<file path="src/rtl/bp_pkg.sv">
// Shared types for the branch resolve path: prediction entry layout and
// resolve FSM states.
package bp_pkg;

  localparam int PC_W  = 4;
  localparam int GHR_W = 2;

  localparam logic [7:0] COUNT_MAX = 8'd255;

  typedef struct packed {
    logic             taken;
    logic [PC_W-1:0]  pc;
    logic [GHR_W-1:0] ghr;
  } entry_t;

  typedef enum logic [0:0] {
    RUN     = 1'b0,
    RECOVER = 1'b1
  } state_e;

endpackage

</file>
<file path="src/rtl/branch_resolve_unit_pred_queue.sv">
// In-order prediction queue: synchronous FIFO with push/pop/clear, where a
// pop in the same cycle frees the slot for a push into a full queue.
module pred_queue
  import bp_pkg::*;
#(
  parameter int DEPTH = 4
) (
  input  logic   clk,
  input  logic   rst,
  input  logic   push,
  input  logic   pop,
  input  logic   clear,
  input  entry_t din,
  output entry_t head,
  output logic   full,
  output logic   empty
);

  localparam int PW = $clog2(DEPTH);
  localparam int CW = $clog2(DEPTH + 1);

  entry_t        mem_r [DEPTH];
  logic [PW-1:0] wptr_r;
  logic [PW-1:0] rptr_r;
  logic [CW-1:0] count_r;
  logic          do_push_s;
  logic          do_pop_s;

  assign full      = (count_r == CW'(DEPTH));
  assign empty     = (count_r == CW'(0));
  assign head      = mem_r[rptr_r];
  assign do_pop_s  = pop && !empty;
  assign do_push_s = push && (!full || do_pop_s);

  // Pointers wrap naturally because DEPTH is a power of two; clear wins over push/pop.
  always_ff @(posedge clk or posedge rst) begin
    if (rst) begin
      wptr_r  <= PW'(0);
      rptr_r  <= PW'(0);
      count_r <= CW'(0);
    end else if (clear) begin
      wptr_r  <= PW'(0);
      rptr_r  <= PW'(0);
      count_r <= CW'(0);
    end else begin
      if (do_push_s) wptr_r <= wptr_r + PW'(1);
      if (do_pop_s)  rptr_r <= rptr_r + PW'(1);
      case ({do_push_s, do_pop_s})
        2'b10:   count_r <= count_r + CW'(1);
        2'b01:   count_r <= count_r - CW'(1);
        default: count_r <= count_r;
      endcase
    end
  end

  // Entry storage; contents are only meaningful behind the occupancy count.
  always_ff @(posedge clk) begin
    if (do_push_s && !clear) mem_r[wptr_r] <= din;
  end

endmodule

</file>
<file path="src/rtl/branch_resolve_unit.sv">
// Compares queued predictions against execute outcomes, drives predictor
// training, mispredict pulse, recovery stall and a saturating mispredict count.
module branch_resolve_unit
  import bp_pkg::*;
#(
  parameter int DEPTH          = 4,
  parameter int RECOVER_CYCLES = 2
) (
  input  logic             CLK,
  input  logic             RST,
  input  logic             Pred_Valid,
  output logic             Pred_Ready,
  input  logic             Pred_Taken,
  input  logic [PC_W-1:0]  Pred_PC,
  input  logic [GHR_W-1:0] Pred_GHR,
  input  logic             Resolve_Valid,
  output logic             Resolve_Ready,
  input  logic             Resolve_Taken,
  output logic             Update_Valid,
  output logic [PC_W-1:0]  Update_PC,
  output logic [GHR_W-1:0] Update_GHR,
  output logic             Update_Taken,
  output logic             Mispredict,
  output logic             Stall,
  output logic [7:0]       Mispredict_Count
);

  localparam int RW = (RECOVER_CYCLES > 1) ? $clog2(RECOVER_CYCLES) : 1;

  state_e        state_r;
  logic [RW-1:0] rec_cnt_r;
  entry_t        head_s;
  entry_t        push_entry_s;
  logic          full_s;
  logic          empty_s;
  logic          in_run_s;
  logic          pop_s;
  logic          push_s;
  logic          mismatch_s;

  assign in_run_s     = (state_r == RUN);
  assign pop_s        = Resolve_Valid && !empty_s;
  assign mismatch_s   = pop_s && (head_s.taken != Resolve_Taken);
  // Acceptance may use a same-cycle pop; the Ready output may not, so it never depends on a Valid input.
  assign push_s       = Pred_Valid && in_run_s && (!full_s || pop_s);
  assign push_entry_s = '{taken: Pred_Taken, pc: Pred_PC, ghr: Pred_GHR};

  assign Pred_Ready    = in_run_s && !full_s;
  assign Resolve_Ready = !empty_s;
  assign Stall         = (state_r == RECOVER);

  pred_queue #(
    .DEPTH (DEPTH)
  ) u_queue (
    .clk   (CLK),
    .rst   (RST),
    .push  (push_s),
    .pop   (pop_s),
    .clear (mismatch_s),
    .din   (push_entry_s),
    .head  (head_s),
    .full  (full_s),
    .empty (empty_s)
  );

  // Recovery FSM: a mismatch parks fetch for exactly RECOVER_CYCLES cycles.
  always_ff @(posedge CLK or posedge RST) begin
    if (RST) begin
      state_r   <= RUN;
      rec_cnt_r <= RW'(0);
    end else begin
      case (state_r)
        RUN: begin
          if (mismatch_s) begin
            state_r   <= RECOVER;
            rec_cnt_r <= RW'(RECOVER_CYCLES - 1);
          end
        end
        RECOVER: begin
          if (rec_cnt_r == RW'(0)) begin
            state_r <= RUN;
          end else begin
            rec_cnt_r <= rec_cnt_r - RW'(1);
          end
        end
        default: begin
          state_r   <= RUN;
          rec_cnt_r <= RW'(0);
        end
      endcase
    end
  end

  // Training write, mispredict pulse and saturating counter, one cycle after the pop.
  always_ff @(posedge CLK or posedge RST) begin
    if (RST) begin
      Update_Valid     <= 1'b0;
      Update_PC        <= PC_W'(0);
      Update_GHR       <= GHR_W'(0);
      Update_Taken     <= 1'b0;
      Mispredict       <= 1'b0;
      Mispredict_Count <= 8'd0;
    end else begin
      Update_Valid <= pop_s;
      Mispredict   <= mismatch_s;
      if (pop_s) begin
        Update_PC    <= head_s.pc;
        Update_GHR   <= head_s.ghr;
        Update_Taken <= Resolve_Taken;
      end
      if (mismatch_s && (Mispredict_Count != COUNT_MAX)) begin
        Mispredict_Count <= Mispredict_Count + 8'd1;
      end
    end
  end

endmodule

</file>
<file path="config.mk">
export PLATFORM = asap7
export DESIGN_NAME = branch_resolve_unit
export DESIGN_NICKNAME = d
export VERILOG_FILES = /design/src/rtl/bp_pkg.sv /design/src/rtl/branch_resolve_unit_pred_queue.sv /design/src/rtl/branch_resolve_unit.sv
export SDC_FILE = /design/constraint.sdc
export NUM_CORES = 1
export LEC_CHECK = 0
export BUFFER_PORTS_ARGS = -buffer_cell BUFx2_ASAP7_75t_R
export CORE_AREA = 3 3 11 13.2
export CORNER = WC
export DETAILED_ROUTE_END_ITERATION = 7
export DIE_AREA = 0 0 14 16.2
export PLACE_DENSITY_LB_ADDON = 0.12
export SETUP_SLACK_MARGIN = 2.0
export SLEW_MARGIN = 20
export SYNTH_ARGS = -nofsm -noshare
export SYNTH_HDL_FRONTEND = slang
export SYNTH_SLANG_ARGS = --single-unit
export TNS_END_PERCENT = 50
</file>
<file path="constraint.sdc">
# times in ps, capacitances in fF
create_clock -name CLK -period 1236 [get_ports CLK]
set_input_delay 247.2 -clock CLK [delete_from_list [all_inputs] [get_ports CLK]]
set_output_delay 247.2 -clock CLK [all_outputs]
set_load 2 [all_outputs]
</file>
# After elaboration in Yosys (flattened, before gate mapping)
# Memory sizes are Yosys's and may differ from the RTL's.
# Index checks and enable logic that the tools add are counted.
# word_totals
reg_bits	26
latch_bits	0
ram_bits	28
mem_bits_ro	0
input_bits	12
out_inout_bits	20
elab_cells	57
memories	1
# op_classes
add_sub_neg	6
multipliers	0
n_div	0
order_cmp	0
eq_ne	6
n_shift	0
mux	14
bitwise	1
n_reduce_logical	18
# memory_table
memory	depth	word_bits	rd	rd_clocked_by_memory_dff	wr	line_no	rtl
u_queue.mem_r	4	7	1	0	1	branch_resolve_unit_pred_queue.sv:22	entry_t mem_r [DEPTH];
# op_table
operator	n
logical AND 1 bit	9
adder 8 x 1 -> 8 bit (second input constant)	1
2-to-1 mux 2 bit	4
inequality test 8 bit (second input constant)	1
2-to-1 mux 1 bit	6
case mux 3 bit (2 select lines)	1
adder 2 x 1 -> 2 bit (second input constant)	2
case mux 1 bit (2 select lines)	2
nonzero test 2 bit	2
adder 3 x 1 -> 3 bit (second input constant)	1
equality test 3 bit (second input constant)	1
logical NOT 1 bit	3
logical NOT 3 bit	1
2-to-1 mux 3 bit	1
nonzero test 3 bit	1
subtractor 3 x 1 -> 3 bit (second input constant)	1
equality test 2 x 1 -> 1 bit (second input constant)	1
equality test 2 bit (second input constant)	1
logical OR 1 bit	2
inequality test 2 x 1 -> 1 bit (second input constant)	1
inequality test 1 bit	1
inverter 1 bit	1
subtractor 1 bit (second input constant)	1

# Logic depth before layout (Yosys ltp)
# Gate-level depths: netlist (run 1).
# depth
depth_word	9
ltp_mapped	8
mapped_depth_nobuf	7

# Hierarchy
# Synthesis (run 1) repeated with hierarchy kept, for this count alone.
# unflattened
cells_unflattened	310
hier_area_um2	40.722
# by_module_without_submodules
module	instances	cells_each	area_per_inst_um2	seq_area_each_um2
pred_queue	1	219	27.512	10.818
branch_resolve_unit	1	91	13.209	7.203

# Least setup slack after synthesis (run 1)
# No wires, ideal clock.
# synth_timing
path_kind	input-to-reg
start	input Resolve_Taken
end	memory u_queue.mem_r[3][0] (netlist name)
setup_ps	28.5
arrival_ps	474.7
required_ps	1207.5
path_slack_ps	732.8
path_stages	7
path_buffers	2
cell_sequence	INVx1 > OR3x1 > AO21x1 > BUFx6f > BUFx12f > NAND3x2 > AO21x2
# synth_between
elab_chain_len	6
# synth_rtl
element	line_no	rtl
start, declared	branch_resolve_unit.sv:18	input logic Resolve_Taken,
inequality test 1 bit	branch_resolve_unit.sv:43	assign mismatch_s = pop_s && (head_s.taken != Resolve_Taken);
logical AND 1 bit	branch_resolve_unit.sv:43	
logical NOT 1 bit	branch_resolve_unit_pred_queue.sv:58	if (do_push_s && !clear) mem_r[wptr_r] <= din;
logical AND 1 bit	branch_resolve_unit_pred_queue.sv:58	
2-to-1 mux 1 bit	branch_resolve_unit_pred_queue.sv:58	
2-to-1 mux 1 bit (implied by the code)	branch_resolve_unit_pred_queue.sv:58	
end, declared	branch_resolve_unit_pred_queue.sv:22	
# Every way passes these cells.

# Final worst setup path (run 1)
# layout_timing
start	register u_queue.rptr_r[0]
end	memory u_queue.mem_r[0][6] (netlist name)
# layout_between
elab_chain_len	7
# layout_rtl
element	line_no	rtl
start, declared	branch_resolve_unit_pred_queue.sv:24	logic [PW-1:0] rptr_r;
start signal, assigned	branch_resolve_unit_pred_queue.sv:47	if (do_pop_s) rptr_r <= rptr_r + PW'(1);
memory (4 x 7 bit)	--	
inequality test 1 bit	branch_resolve_unit.sv:43	
logical AND 1 bit	branch_resolve_unit.sv:43	
logical NOT 1 bit	branch_resolve_unit_pred_queue.sv:58	
logical AND 1 bit	branch_resolve_unit_pred_queue.sv:58	
2-to-1 mux 1 bit	branch_resolve_unit_pred_queue.sv:58	
2-to-1 mux 1 bit (implied by the code)	branch_resolve_unit_pred_queue.sv:58	
# Every way passes these cells.

==> impl_metrics.json, run 1 <==
{
  "ant_nets": 0,
  "antenna-diode-count": 0,
  "grt_start_max_net_pins": 37,
  "cts_setup_buffers": 0,
  "r2r_slack_ps": 561,
  "areaGrowthSynthToFinish_pct": 13.1,
  "gr-total-overflow": 0,
  "ys_seq_elements": 54,
  "cts_root_buffer": "BUFx2",
  "num_io_pins": 32,
  "drv_slew": 0,
  "placed_area_um2": 43.3,
  "rsz0062_at_grt": "no",
  "p_leak_nw": 413,
  "hold_viol_final": 0,
  "synth.largest_area_cell": "DFFASRHQNx1",
  "setup_viol": 0,
  "portBuffers": 31,
  "gp_congestion": 0.515,
  "dp.final_hpwl_um": 551,
  "route.detailed.drc": 0,
  "wirelength_um": 714,
  "vias_per_cell": 6.07,
  "worst-path-stages": 8,
  "highest_layer": "M5",
  "power_density_nw_per_um2": 4490,
  "cp_slowest_cell": "BUFx2",
  "cts_resized": 0,
  "grt_pass1_vias": 2229,
  "dr.pass1.iters": 2,
  "dp.cells": 397,
  "wl_m2_um": 278,
  "yosysUniqueCellTypes": 29,
  "tns_ps": 0,
  "start_util_pct": 50.4,
  "worstHoldPathCells": 1,
  "required_ps": 1305,
  "design_area_um2": 44.0,
  "routed-wl-m3_um": 357,
  "cp_num_buf_inv": 2,
  "htree_levels": 2,
  "die_y_um": 16.2,
  "ys_top_cells_by_area": "DFFASRHQNx1 (25%), DFFHQNx1 (21%), INVx1 (5.2%), AOI21x1 (5.1%), OA211x2 (4.5%)",
  "cp_slowest_stage_delay_ps": 110,
  "clk_pin_slew_worst_paths_ps": 80,
  "peakVddDrop_mv": 1.06,
  "worst_pin_slew_ps": 234,
  "hp-class": "reg2reg",
  "cpLargestDelayFamily": "buffers and inverters",
  "cts_buffers": 5,
  "core_um2": 77.2,
  "fill_cells": 430,
  "wl_m4_um": 59,
  "cp_common_cell": "BUFx2",
  "period_share_pct": 54.6,
  "worstRegToRegCells": 8,
  "ctsHoldBuffers": 0,
  "drt-wirelength-per-cell_um": 1.76,
  "avgSynthCellArea_um2": 0.140,
  "track_usage_pct": 3.70,
  "cp_max_fo": 36,
  "grt_pass1_wl_mm": 1.10,
  "path_cells": "BUFx2, NAND2x1, OA211x2, OR3x1, AO21x2, BUFx2, NAND2x2, OA21x2",
  "drive_gt1_share_pct": 32.1,
  "crit_path_end_kind": "flop",
  "yosysSeqAreaShare_pct": 46.3,
  "fin_crit_ps": 675,
  "fmax_mhz": 1480,
  "critPathLaunchType": "flop",
  "clock_latency_ps": 92,
  "num_vias": 2460,
  "layout_commonest_cell": "INVx1",
  "clockBufferDepth": 2,
  "cp.arrival_ps": 745,
  "cts_tree": "built",
  "fin_worst_skew_ps": 11.4,
  "syn_area_um2": 38.9,
  "synth_warnings": 1,
  "nets": 344,
  "die_x_um": 14,
  "cap_violations": 0,
  "rows": 36,
  "final_cell_mix": "INVx1 (46), BUFx2 (39), DFFHQNx1 (28), DFFASRHQNx1 (26), TIEHIx1 (26)",
  "synth_top_area_share_pct": 25.3,
  "drtIter0Drc": 73,
  "syn_inst": 278,
  "dieArea_um2": 227,
  "status": "complete, no violations",
  "crit_type": "reg2reg",
  "fin_cells": 405,
  "clock-sinks": 54,
  "max_slew_margin_pct": 27.0
}
==> synthesized netlist by cell type <==
cell and instances:
AND2x2 7, AND3x1 19, AND4x1 14, AO21x1 7, AO21x2 12, AOI21x1 17, BUFx12f 1, BUFx2 5
BUFx3 4, BUFx6f 2, DFFASRHQNx1 26, DFFHQNx1 28, INVx1 46, INVx2 3, NAND2x1 17, NAND2x2 2
NAND3x2 3, NOR2x1 6, OA211x2 15, OA21x2 11, OAI21x1 3, OR2x2 1, OR3x1 11, OR4x1 5
OR5x1 1, TIEHIx1 1, XNOR2x1 1, XNOR2x2 9, XOR2x2 1
==> layout make-up <==
class / count / area (um2) / area share, %
multi-input cells: 162 / 17.4 / 39.5
clock buffers: 5 / 0.365 / 0.829
well taps: 72 / 2.10 / 4.77
repair buffers: 34 / 2.48 / 5.63
flip-flops and latches: 54 / 18.0 / 41.0
tie cells: 26 / 1.14 / 2.59
inverters: 49 / 2.19 / 4.97
clock inverters: 3 / 0.306 / 0.696
==> cells by family after synthesis <==
kind of cell | synth area share (%)
buffers and inverters | 8.88
XOR/XNOR | 4.57
other | 0.112
flip-flops | 46.3
AO/OA/AOI/OAI | 18.1
AND/OR/NAND/NOR | 22.0
==> worst paths after layout <==
kind                                startpoint                  end
max in group asynchronous                  RST    u_queue.wptr_r[1]
min                        u_queue.mem_r[3][6]  u_queue.mem_r[3][6]
max                          u_queue.rptr_r[0]  u_queue.mem_r[0][6]
min in group asynchronous                  RST        Update_GHR[0]
max reg2reg                  u_queue.rptr_r[0]  u_queue.mem_r[0][6]
min reg2reg                u_queue.mem_r[3][6]  u_queue.mem_r[3][6]
==> worst register-to-register path, stage delays in order, from the launching register on <==
cell,delay (ps)
DFFASRHQNx1,98
BUFx2,100
NAND2x1,35
OA211x2,63
OR3x1,51
AO21x2,58
BUFx2,110
NAND2x2,89
OA21x2,51
==> state kept, by name, summed over array words and instances (netlist names) <==
register          count
u_queue.count_r       3
rec_cnt_r             1
Update_Valid          1
u_queue.wptr_r        2
Stall                 1
Mispredict            1
Mispredict_Count      8
Update_PC             4
Update_Taken          1
u_queue.rptr_r        2
Update_GHR            2
u_queue.mem_r        28
==> per-layer routing <==
| metal | track usage, % | vias to the layer above |
|---|---|---|
| M7 | 0 | - |
| M6 | 0 | 0 |
| M5 | 0.925 | 0 |
| M4 | 1.55 | 20 |
| M3 | 7.60 | 96 |
| M2 | 7.82 | 1340 |
| M1 | - | 1004 |
==> report_power, final <==
| group | leakage, nW | internal [mW] | switching, mW |
|---|---|---|---|
| registers | 149 | 0.0706 | 0.0137 |
| logic | 254 | 0.0476 | 0.0464 |
| clock network | 10.0 | 0.00480 | 0.0140 |
==> metrics by stage <==
step                total power [mW]  utilization (%)  setup slack [ps]  hold WS (ps)
finish                         0.197             57.0               561          74.9
global route                   0.206             57.0               539          80.0
CTS                            0.199             57.0               564          76.1
detailed placement             0.181             56.1               536          78.6
global placement               0.181             56.1               544          77.8
floorplan                      0.168                -               733          75.8
Power figures use the tool's default switching activity.
==> run 2, diff against run 1 <==
clock period = 634 ps   (was 1236 ps; I/O delays follow)
==> run 2 against run 1 <==
  * Clock skew fell by 1.6 ps
  * Sequential power rose by 97%
  * Critical path depth fell by 1
  * Via count barely moved
  * Die area did not move
  * Cell count rose by 0.74%
  * Flip-flop and latch count did not move
  * Sequential share of layout area fell by 0.22 points
  * Clock power rose by 80%
  * Non-clock buffer count rose by 3
  * Maximum frequency rose by 26%
  * Power rose by 94%
==> impl_metrics.json, run 2 (synthesized netlist as in run 1, its figures left out) <==
{
  "route.detailed.drc": 0,
  "dr.pass1.iters": 2,
  "layout_commonest_cell": "INVx1",
  "regMostFlops": "u_queue.mem_r",
  "htree_levels": 2,
  "nets": 347,
  "pre_cts_slack_ps": 107,
  "setup_viol": 0,
  "cp_max_fo": 21,
  "ant_nets": 0,
  "clock_latency_ps": 88,
  "tns_ps": 0,
  "cts_root_buffer": "BUFx2",
  "cts_resized": 0,
  "hold_viol_final": 0,
  "clock-sinks": 54,
  "rsz0062_at_grt": "no",
  "gp_congestion": 0.515,
  "dieArea_um2": 227,
  "cts_setup_buffers": 0,
  "hp-class": "in2reg",
  "rows": 36,
  "clockBufferDepth": 2,
  "drv_slew": 0,
  "status": "complete, no violations",
  "fmax_mhz": 1870,
  "wirelength_um": 694,
  "cts_tree": "built",
  "cp.arrival_ps": 601,
  "core_um2": 77.2,
  "cts_buffers": 5,
  "portBuffers": 31,
  "final_util_pct": 57.3,
  "p_leak_nw": 417,
  "cap_violations": 0,
  "period_share_pct": 84.5,
  "die_x_um": 14,
  "crit_path_end_kind": "flop",
  "num_vias": 2461,
  "placed_area_um2": 43.6,
  "vias_per_cell": 6.03,
  "power_density_nw_per_um2": 8650,
  "crit_type": "reg2reg",
  "max_slew_margin_pct": 43.9,
  "ctsHoldBuffers": 0,
  "track_usage_pct": 3.75,
  "antenna-diode-count": 0,
  "worst_pin_slew_ps": 179,
  "clk_pin_slew_worst_paths_ps": 73,
  "hold_slack_ps": 60.4,
  "areaGrowthSynthToFinish_pct": 13.7,
  "reg_top3": "u_queue.mem_r: 28 flops, Mispredict_Count: 8 flops, Update_PC: 4 flops",
  "drt-wirelength-per-cell_um": 1.70,
  "peakVddDrop_mv": 2.02,
  "fin_worst_skew_ps": 9.82,
  "start_util_pct": 50.4,
  "dp.final_hpwl_um": 563,
  "grt_start_max_net_pins": 27,
  "drtIter0Drc": 31,
  "grt_pass1_wl_mm": 1.11,
  "grt_pass1_vias": 2216,
  "num_io_pins": 32,
  "design_area_um2": 44.2,
  "final_cell_mix": "INVx1 (46), BUFx2 (42), DFFHQNx1 (28), DFFASRHQNx1 (26), TIEHIx1 (26)",
  "drive_gt1_share_pct": 32.7,
  "gr-total-overflow": 0,
  "largest_reg_flops": 28,
  "worst_slack_ps": 98.5,
  "required_ps": 700,
  "die_y_um": 16.2,
  "critPathLaunchType": "flop",
  "fin_crit_ps": 535
}
==> run 2: changes by cell type in the layout (fill, tap and decap cells not counted), sizes merged <==
cell	before	now
BUF	39	44
INV	52	50
==> run 2: path summary, 6_finish.rpt <==
kind | start | endpoint | slack, ps | cells after the start
max reg2reg | u_queue.rptr_r[1] | u_queue.mem_r[3][4] | 99 | 7
min in group asynchronous | RST | Mispredict_Count[2] | 93 | 3
min | Resolve_Taken | Update_Taken | 60 | 2
max | u_queue.rptr_r[1] | u_queue.mem_r[3][4] | 99 | 7
min reg2reg | u_queue.mem_r[1][6] | u_queue.mem_r[1][6] | 76 | 1
max in group asynchronous | RST | u_queue.wptr_r[0] | 488 | 3
==> run 2: worst max-delay path, stage by stage, from the launching register on <==
cell	delay, ps
DFFASRHQNx1	138
INVx2	36
OA211x2	69
OAI21x1	23
AO21x2	100
BUFx6f	66
AND4x1	48
AO21x2	26
==> run 2: layer usage <==
layer	vias to the layer above	global-route usage [%]	routed length, um
M1	1009	-	-
M6	0	0	0
M3	82	7.70	352
M4	20	1.60	52
M2	1350	8.07	277
M7	-	0	0
M5	0	0.786	11
==> run 2: cell type report <==
| cell class | count | area, um2 |
|---|---|---|
| well taps | 72 | 2.10 |
| multi-input cells | 162 | 17.4 |
| clock inverters | 1 | 0.0875 |
| flip-flops and latches | 54 | 18.0 |
| repair buffers | 37 | 2.77 |
| tie cells | 26 | 1.14 |
| clock buffers | 7 | 0.525 |
| fillers | 441 | 32.9 |
| inverters | 49 | 2.19 |
==> run 2: stage by stage <==
stage	std cells	total power, mW
5_1_grt	408	0.399
3_5_place_dp	400	0.354
6_report	408	0.383
4_1_cts	408	0.386
3_3_place_gp	400	0.353
2_1_floorplan	303	0.328
==> run 2: power by group <==
| group | total [mW] | leakage, nW | switching (mW) | internal [mW] |
|---|---|---|---|---|
| Clock | 0.0339 | 8.49 | 0.0238 | 0.0100 |
| Sequential | 0.166 | 149 | 0.0280 | 0.138 |
| Combinational | 0.183 | 259 | 0.0887 | 0.0942 |
==> run 3, diff against run 2 <==
clock period = 495 ps   (was 634 ps; I/O delays follow)
==> run 3 against run 2 <==
  * Sequential share of layout area decreased by 0.39 points
  * Non-clock buffer count is 5 higher
  * Utilization is 0.55 points higher
  * Combinational power rose by 32%
  * Power rose by 29%
  * Sequential power up 27%
  * Setup slack worse by 81 ps
  * Final area rose by 0.96%
  * Clock power grew 30%
  * Count of clock-buffer cells in the layout decreased by 2
  * Register-to-register slack worse by 81 ps
  * Worst hold slack worse by 48 ps
==> impl_metrics.json, run 3 (synthesized netlist as in run 1, its figures left out) <==
{
  "htree_levels": 2,
  "cap_violations": 0,
  "cts_setup_buffers": 0,
  "worst_slack_ps": 17.5,
  "wl_m2_um": 276,
  "layout_commonest_cell": "INVx1",
  "drv_slew": 0,
  "crit_type": "reg2reg",
  "pwr-share-clk_pct": 8.9,
  "nets": 352,
  "design_area_um2": 44.6,
  "gr-total-overflow": 0,
  "r2r_slack_ps": 18,
  "route.detailed.drc": 0,
  "fill_cells": 440,
  "hp-class": "in2async",
  "placed_area_um2": 44.0,
  "cp_common_cell": "AO21x2",
  "fin_worst_skew_ps": 11.0,
  "drive_gt1_share_pct": 33.7,
  "wl_m4_um": 54,
  "crit_path_end_kind": "flop",
  "regArea_um2": 18.0,
  "dr.pass1.iters": 4,
  "pwr-share-comb_pct": 48.6,
  "netSwitchingFraction_pct": 36.9,
  "dieArea_um2": 227,
  "largest_reg_flops": 28,
  "worst_pin_slew_ps": 144,
  "reg_top3": "u_queue.mem_r: 28 flops, Mispredict_Count: 8 flops, Update_PC: 4 flops",
  "gp_congestion": 0.525,
  "setup_viol": 0,
  "clockBufferDepth": 2,
  "power_density_nw_per_um2": 11100,
  "wirelength_um": 680,
  "vias_per_cell": 5.85,
  "power_uw": 495,
  "tns_ps": 0,
  "portBuffers": 31,
  "cp_max_fo": 17,
  "multi_input_area_um2": 17.4,
  "ctsHoldBuffers": 0,
  "path_cells": "NAND2x1, OA211x2, OR3x1, AO21x2, BUFx3, AND4x1, AO21x2",
  "start_util_pct": 50.4,
  "fin_cells": 413,
  "grt_pass1_wl_mm": 1.11,
  "r2r_start": "u_queue.rptr_r[0]",
  "clock_latency_ps": 90,
  "peakVddDrop_mv": 2.95,
  "num_io_pins": 32,
  "cp_num_buf_inv": 1,
  "die_y_um": 16.2,
  "dp.final_hpwl_um": 560,
  "core_um2": 77.2,
  "fmax_mhz": 2090,
  "hold_viol_final": 0,
  "p_leak_nw": 425,
  "dp.cells": 405,
  "cts_tree": "built",
  "p_int_uw": 312,
  "areaGrowthSynthToFinish_pct": 14.8,
  "clock-sinks": 54,
  "cpLargestDelayFamily": "flip-flops",
  "grt_pass1_vias": 2217,
  "power_frac_seq_pct": 42.5,
  "required_ps": 563,
  "rows": 36,
  "rsz0062_at_grt": "no",
  "max_slew_margin_pct": 54.9,
  "clk_pin_slew_worst_paths_ps": 76,
  "num_vias": 2414,
  "switchingPower_uw": 182,
  "grt_start_max_net_pins": 25,
  "regMostFlops": "u_queue.mem_r",
  "antenna-diode-count": 0,
  "status": "complete, no violations",
  "track_usage_pct": 3.72,
  "cp_slowest_cell": "DFFASRHQNx1",
  "reg2reg_to": "u_queue.mem_r[3][0]",
  "cp_slowest_stage_delay_ps": 142,
  "ant_nets": 0,
  "fin_crit_ps": 477,
  "cp.arrival_ps": 545,
  "cts_buffers": 5,
  "drtIter0Drc": 31,
  "cts_root_buffer": "BUFx2",
  "critPathLaunchType": "flop",
  "drt-wirelength-per-cell_um": 1.65,
  "final_cell_mix": "INVx1 (46), BUFx2 (43), DFFHQNx1 (28), DFFASRHQNx1 (26), TIEHIx1 (26)",
  "period_share_pct": 96.5,
  "worstRegToRegCells": 7,
  "routed-wl-m3_um": 332,
  "cts_resized": 0,
  "pre_cts_slack_ps": 32.8,
  "die_x_um": 14
}
==> run 3: worst max path at each step <==
stage / start / end / slack [ps] / cells after the start
2_1_floorplan: u_queue.rptr_r[1] / u_queue.mem_r[3][0] / 42 / 8
3_3_place_gp: u_queue.count_r[0] / Mispredict_Count[2] / 37 / 6
3_5_place_dp: u_queue.rptr_r[0] / u_queue.mem_r[3][0] / 33 / 7
4_1_cts: u_queue.rptr_r[0] / u_queue.mem_r[3][0] / 19 / 7
5_1_grt: u_queue.rptr_r[0] / u_queue.mem_r[3][0] / 6 / 7
6_report: u_queue.rptr_r[0] / u_queue.mem_r[3][0] / 18 / 7
==> run 3: power by group through the flow <==
stage	clock, mW	combinational (mW)	sequential [mW]
after global routing	0.0471	0.256	0.213
after CTS	0.0446	0.244	0.210
final	0.0440	0.241	0.210
after global placement	0	0.242	0.214
after floorplan	0	0.209	0.211
after detailed placement	0	0.244	0.214
==> run 3: worst reg2reg max path, stage by stage, from the launching register on <==
cell and delay (ps):
DFFASRHQNx1 142, NAND2x1 37, OA211x2 49, OR3x1 30, AO21x2 56, BUFx3 62, AND4x1 57, AO21x2 27
==> run 3: layout make-up <==
class / count / area share [%]
well taps: 72 / 4.70
clock inverters: 3 / 0.588
flip-flops and latches: 54 / 40.4
multi-input cells: 162 / 39.0
clock buffers: 5 / 0.816
repair buffers: 42 / 7.12
tie cells: 26 / 2.55
inverters: 49 / 4.90
==> run 3: through the flow <==
step / utilization [%] / hold WS (ps)
2_1_floorplan: - / 75.8
3_3_place_gp: 57.0 / 79.1
3_5_place_dp: 57.0 / 79.4
4_1_cts: 57.9 / 11.5
5_1_grt: 57.9 / 10.7
6_report: 57.9 / 12.7
==> run 3: layer usage <==
metal | track usage (%) | share of wire [%] | vias up
M7 | 0 | 0 | -
M6 | 0 | 0 | 0
M5 | 0.855 | 2.4 | 0
M4 | 1.55 | 7.9 | 20
M3 | 7.41 | 49 | 80
M2 | 8.25 | 41 | 1296
M1 | - | - | 1018
